$ cat src/rtl/det_pkg.sv
// Shared constants and types for the determinant stream collector.
package det_pkg;

    localparam int DATA_W_DEF = 8;
    localparam int WINDOW_DEF = 4;

    typedef enum logic {
        ACCUM = 1'b0,
        HOLD  = 1'b1
    } state_t;

    function automatic int sum_w(input int data_w, input int window);
        return data_w + $clog2(window);
    endfunction

endpackage

$ cat src/rtl/det_stat_update.sv
// Combinational next-statistics step: folds one sample into sum/max/min/count.
module det_stat_update
    import det_pkg::*;
#(
    parameter int DATA_W = DATA_W_DEF,
    parameter int CNT_W  = 3,
    parameter int SUM_W  = 10
) (
    input  logic signed [SUM_W-1:0]  sum,
    input  logic signed [DATA_W-1:0] max_v,
    input  logic signed [DATA_W-1:0] min_v,
    input  logic [CNT_W-1:0]         cnt,
    input  logic signed [DATA_W-1:0] din,
    input  logic                     first,
    output logic signed [SUM_W-1:0]  nxt_sum,
    output logic signed [DATA_W-1:0] nxt_max,
    output logic signed [DATA_W-1:0] nxt_min,
    output logic [CNT_W-1:0]         nxt_cnt
);

    logic signed [SUM_W-1:0] ext;

    assign ext = SUM_W'(din);

    always_comb begin
        nxt_sum = ext;
        nxt_max = din;
        nxt_min = din;
        nxt_cnt = CNT_W'(1);
        if (!first) begin
            nxt_sum = sum + ext;
            nxt_max = (din > max_v) ? din : max_v;
            nxt_min = (din < min_v) ? din : min_v;
            nxt_cnt = cnt + CNT_W'(1);
        end
    end

endmodule

$ cat src/rtl/det_stream_collector.sv
// Windowed sum/max/min collector for determinant results.
// Optional zero-sample counter enabled by DET_COLLECT_ZERO_CNT_EN.
module det_stream_collector
    import det_pkg::*;
#(
    parameter int DATA_W = DATA_W_DEF,
    parameter int WINDOW = WINDOW_DEF,
    parameter int CNT_W  = $clog2(WINDOW + 1),
    parameter int SUM_W  = sum_w(DATA_W, WINDOW)
) (
    input  logic              clk,
    input  logic              reset,
    input  logic              in_valid,
    output logic              in_ready,
    input  logic [DATA_W-1:0] in_data,
    input  logic              flush,
    output logic              out_valid,
    input  logic              out_ready,
    output logic [SUM_W-1:0]  out_sum,
    output logic [DATA_W-1:0] out_max,
    output logic [DATA_W-1:0] out_min,
    output logic [CNT_W-1:0]  out_cnt
`ifdef DET_COLLECT_ZERO_CNT_EN
    ,
    output logic [CNT_W-1:0]  out_zero_cnt
`endif
);

    state_t state, state_n;

    logic [CNT_W-1:0]         cnt;
    logic signed [SUM_W-1:0]  acc_sum;
    logic signed [DATA_W-1:0] acc_max, acc_min;

    logic [CNT_W-1:0]         nxt_cnt;
    logic signed [SUM_W-1:0]  nxt_sum;
    logic signed [DATA_W-1:0] nxt_max, nxt_min;
    logic signed [DATA_W-1:0] din;

    logic accept, first, close;

    assign din       = in_data;
    assign in_ready  = (state == ACCUM) && !reset;
    assign out_valid = (state == HOLD);
    assign accept    = in_valid && in_ready;
    assign first     = (cnt == '0);

    det_stat_update #(
        .DATA_W (DATA_W),
        .CNT_W  (CNT_W),
        .SUM_W  (SUM_W)
    ) u_stat (
        .sum     (acc_sum),
        .max_v   (acc_max),
        .min_v   (acc_min),
        .cnt     (cnt),
        .din     (din),
        .first   (first),
        .nxt_sum (nxt_sum),
        .nxt_max (nxt_max),
        .nxt_min (nxt_min),
        .nxt_cnt (nxt_cnt)
    );

    // A flush closes the window only if it holds at least one sample.
    assign close = (state == ACCUM) && !reset &&
                   ((accept && nxt_cnt == CNT_W'(WINDOW)) ||
                    (flush && (!first || accept)));

    always_ff @(posedge clk) begin
        if (reset) state <= ACCUM;
        else       state <= state_n;
    end

    always_comb begin
        state_n = state;
        unique case (state)
            ACCUM: if (close) state_n = HOLD;
            HOLD:  if (out_ready) state_n = ACCUM;
            default: state_n = ACCUM;
        endcase
    end

    always_ff @(posedge clk) begin
        if (reset) begin
            cnt     <= '0;
            acc_sum <= '0;
            acc_max <= '0;
            acc_min <= '0;
            out_sum <= '0;
            out_max <= '0;
            out_min <= '0;
            out_cnt <= '0;
        end else if (close) begin
            out_sum <= accept ? nxt_sum : acc_sum;
            out_max <= accept ? nxt_max : acc_max;
            out_min <= accept ? nxt_min : acc_min;
            out_cnt <= accept ? nxt_cnt : cnt;
            cnt     <= '0;
            acc_sum <= '0;
            acc_max <= '0;
            acc_min <= '0;
        end else if (accept) begin
            cnt     <= nxt_cnt;
            acc_sum <= nxt_sum;
            acc_max <= nxt_max;
            acc_min <= nxt_min;
        end
    end

`ifdef DET_COLLECT_ZERO_CNT_EN
    logic [CNT_W-1:0] zc, zc_n;

    assign zc_n = zc + CNT_W'(accept && (in_data == '0));

    always_ff @(posedge clk) begin
        if (reset) begin
            zc           <= '0;
            out_zero_cnt <= '0;
        end else if (close) begin
            out_zero_cnt <= zc_n;
            zc           <= '0;
        end else begin
            zc <= zc_n;
        end
    end
`endif

endmodule

$ cat config.mk
export PLATFORM = ihp-sg13g2
export DESIGN_NAME = det_stream_collector
export DESIGN_NICKNAME = d
export VERILOG_FILES = /design/src/rtl/det_pkg.sv /design/src/rtl/det_stat_update.sv /design/src/rtl/det_stream_collector.sv
export SDC_FILE = /design/constraint.sdc
export NUM_CORES = 1
export LEC_CHECK = 0
export ABC_AREA = 1
export BUFFER_PORTS_ARGS = -buffer_cell sg13g2_buf_4
export CORE_MARGIN = 24
export CORE_UTILIZATION = 55
export CTS_BUF_LIST = sg13g2_buf_2
export CTS_CLUSTER_SIZE = 6
export DETAILED_ROUTE_END_ITERATION = 8
export PLACE_DENSITY = 0.79
export REMOVE_ABC_BUFFERS = 1
export SLEW_MARGIN = 20
export SYNTH_ARGS = -nofsm -noshare
export SYNTH_HDL_FRONTEND = slang
export SYNTH_SLANG_ARGS = --single-unit
$ cat constraint.sdc
create_clock -name clk -period 1.9 [get_ports clk]
set_input_delay 0.095 -clock clk [delete_from_list [all_inputs] [get_ports clk]]
set_output_delay 0.095 -clock clk [all_outputs]
set_load 0.01 [all_outputs]
==> impl_summary.log <==
INFO  metric cpMostUsedCell = o21ai_1
INFO  metric grt_first_pass_wirelength = about 17000 µm
INFO  metric synth_top_flop_cell = dfrbpq_1
INFO  metric die_w = between 100 and 150 µm
INFO  metric cts-htree-levels = 4
INFO  metric rrSetupSlack = between 200 and 300 ps
INFO  metric tritoncts = done
INFO  metric worst_slew_margin_rel = 91.6%
INFO  metric vias_per_cell = approximately 5.3
INFO  metric gp_routability_congestion = about 0.49
INFO  metric globalRoutemetal2Util = between 10% and 20%
INFO  metric drt_iter0_drc = 167
INFO  metric cpPeakStageDelay = around 360 ps
INFO  metric first_global_vias = ~2700
INFO  metric run_status = finished, violations left
INFO  metric global_route.peak_usage_layer = Metal2
INFO  metric total_global_routing_track_utilization = under 10%
INFO  metric drive_above_1_share = 15.3%
INFO  metric remaining_drc_errors = 0
INFO  metric ctsLongestPathBuffers = 2
INFO  metric gr-usage-metal3 = between 10% and 20%
INFO  metric critPathRequiredTime = about 2100 ps
INFO  metric initial_antenna_violation_count = 0
INFO  metric crit_fanout = 8
INFO  metric p_total = approximately 2.6 mW
INFO  metric worst-slew-pin-transition = 210 ps
INFO  metric core_area = ~9400 µm²
INFO  metric clk_pin_slew_worst_paths = approximately 60 ps
INFO  metric power.ir.vdd_worst = around 3.4 mV
INFO  metric count_of_tritonroute_iterations_in_the_first_routing_pass = 5
INFO  metric ys_types = 28
INFO  metric cell_chain_of_the_critical_path = dlygate4sd3_1 -> buf_4 -> buf_1 -> o21ai_1 -> nand3_1 -> a22oi_1 -> o21ai_1 -> nand3_1 -> a22oi_1 -> o21ai_1 -> nand2_1 -> buf_1 -> o21ai_1 -> o21ai_1
INFO  metric fin_crit = ~1700 ps
INFO  metric timing.hold.ws = ~70 ps
INFO  metric reg_to_reg_critical_path_startpoint = acc_sum[0]
INFO  metric slew_violations = 0
INFO  metric drt-total-wl = between 10000 and 15000 µm
INFO  metric drv_fanout = 1
INFO  metric floorplan.initialDensity = just under 60%
INFO  metric startpoint_type = input pin
INFO  metric slowest_stage = dlygate4sd3_1
INFO  metric timing_worst_setup_path_type = in2reg
INFO  metric total_power_divided_by_cell_area = approximately 380 nW/µm²
INFO  metric dp_hpwl = ~8600 µm
INFO  metric overflow_after_grt = 0
INFO  metric violations = max-fanout violations
INFO  metric hold_path.class = in2reg
INFO  metric dieArea = 21900 µm²
INFO  metric placementRows = 25
INFO  metric r2r_end = out_sum[9]
INFO  metric largest_net_degree_at_the_start_of_global_routing = 17
INFO  metric part_of_the_yosys_area_used_for_sequential_elements = 52.7%
INFO  metric drtAntennaViolNets = 0
INFO  metric final-hold-violation-count = 0
INFO  metric worst_clock_skew = just under 9 ps
INFO  metric finalSetupViolations = 0
INFO  metric clk-insertion-delay-late = approximately 320 ps
INFO  metric fin_crit_sh = 90.8%
INFO  metric routed_length_per_instance = 21.3 µm
INFO  metric cts.sink_count = 59
INFO  metric stdcell_area = about 6800 µm²
INFO  metric taps = 0
INFO  metric yosys_warnings = 1
INFO  metric syn-instance-count = around 370
INFO  metric max_cap_violations = 0
INFO  metric synthToLayoutAreaGrowth = 24.0%
INFO  metric io_buffers = 43
INFO  metric layout.filler_cells = about 470
INFO  metric final_nets = 512
INFO  metric netlist_area = roughly 5500 µm²
INFO  metric placedInstanceArea = 6530 µm²
INFO  metric critPathCapture = out_min[6]
INFO  metric leakagePower = between 150 and 200 nW
INFO  metric antennaDiodeCount = 0
INFO  metric ioPinCount = 44
INFO  metric fmax = ~0.58 GHz
INFO  metric setup.worst_path.end_class = register
INFO  metric worst_ep_arrival_time = between 1500 and 2000 ps
INFO  metric yosys_register_bits = between 50 and 60
INFO  metric crit_start = in_data[1]
INFO  metric ctsRootBufferMaster = buf_2
INFO  metric floorplan.die.height = about 150 µm
INFO  metric syn_avg_cell_area = 15.0 µm²
INFO  metric gr-usage-metal4 = 0%
INFO  metric total_cts_buffers = 17
INFO  metric timing.reg2reg.worst_path_depth = 15
INFO  metric route.vias.total = 2646
INFO  metric rsz_0062_raised_after_global_routing = false
==> layer usage <==
layer | part of all wire (%) | wire, µm | vias to the layer above
Metal5 | 0.0094 | 1 | -
Metal4 | 3.5 | 373 | 2
Metal3 | 42 | 4500 | 69
Metal2 | 54 | 5820 | 1139
Metal1 | - | - | 1436
==> worst min-delay path by stage <==
stage                      end        from  depth (start not counted)
floorplan            out_valid   out_ready                          1
global placement     out_valid   out_ready                          2
detailed placement   out_valid   out_ready                          2
CTS                 out_min[4]       reset                          4
global route        acc_min[5]  in_data[5]                          3
finish              acc_min[5]  in_data[5]                          3
==> registers in the layout (all words and copies together), names as in the netlist <==
register   cells
cnt            3
acc_sum       10
out_sum       10
out_cnt        3
out_valid      1
acc_min        8
out_max        8
acc_max        8
out_min        8
==> synthesized netlist by cell type (3+ instances only) <==
cell type / n / share of area [%]
nand2_1: 74 / 9.8
dfrbpq_1: 59 / 53
o21ai_1: 55 / 9.1
inv_1: 43 / 4.3
nor2_1: 35 / 4.6
a21oi_1: 17 / 2.8
a22oi_1: 15 / 3.0
nand3_1: 9 / 1.5
nand2_2: 8 / 1.6
buf_1: 5 / 0.66
buf_2: 5 / 0.83
xnor2_1: 5 / 1.3
xor2_1: 5 / 1.3
and2_1: 4 / 0.66
nand2b_1: 4 / 0.66
inv_2: 3 / 0.40
nor2b_1: 3 / 0.50
==> through the flow <==
stage          std cells  util [%]  setup slack [ps]  setup TNS, ps
3_5_place_dp         475      69.3               215              0
6_report             502      72.0               174              0
5_1_grt              502      72.0              78.0              0
4_1_cts              498      71.3               280              0
3_3_place_gp         475      69.3               244              0
2_1_floorplan        411         -              -524         -13720
==> power breakdown <==
part / internal [mW] / switching (mW)
Combinational: 0.129 / 0.196
Sequential: 1.77 / 0.0324
Clock: 0.181 / 0.277
Total: 2.08 / 0.506
==> worst max-delay path: cells and delay by family <==
kind	cells	cell delay, ps
buf+inv	4	750
compound gates	7	740
simple gates	3	350
==> layout by cell type (no fill, tap or decap), drive strengths merged <==
cell,netlist,final
a21o,2,2
nand2,82,82
a221oi,2,2
and3,2,2
xnor2,5,5
nor3,3,3
nor2b,3,3
tiehi,1,59
a21oi,17,17
nand2b,4,4
nand3,9,9
nor2,37,37
o21ai,55,55
or2,1,1
and2,4,4
dfrbpq,59,59
nand4,1,1
xor2,5,5
dlygate4sd3,0,5
inv,46,51
buf,12,81
a22oi,15,15
==> cell type report <==
class / instances / area [µm²] / area share [%]
clock inverters: 5 / 27.2 / 0.400
clock buffers: 17 / 154 / 2.27
multi-input cells: 247 / 2180 / 32.1
inverters: 46 / 256 / 3.76
tie cells: 59 / 428 / 6.30
flip-flops and latches: 59 / 2890 / 42.5
repair buffers: 69 / 862 / 12.7
==> cell families (layout without fill, tap and decap cells) <==
kind of cell	Yosys count	count (layout)	synth area share, %
DFF	59	59	52.7
and+or+nand+nor	146	146	21.2
other	1	59	0.132
buffers and inverters	58	137	7.41
xor gates and xnor gates	10	10	2.65
AOI/OAI and AO/OA	91	91	15.9
==> what timing repair did <==
| item | in CTS | in global routing |
|---|---|---|
| setup endpoints to repair | 0 | 0 |
| hold buffers | 1 | 4 |
| setup buffers | 0 | 0 |
| resized for setup | 0 | 0 |
| endpoints found under the hold margin | 1 | 6 |
(Power assumes the default switching activity.)
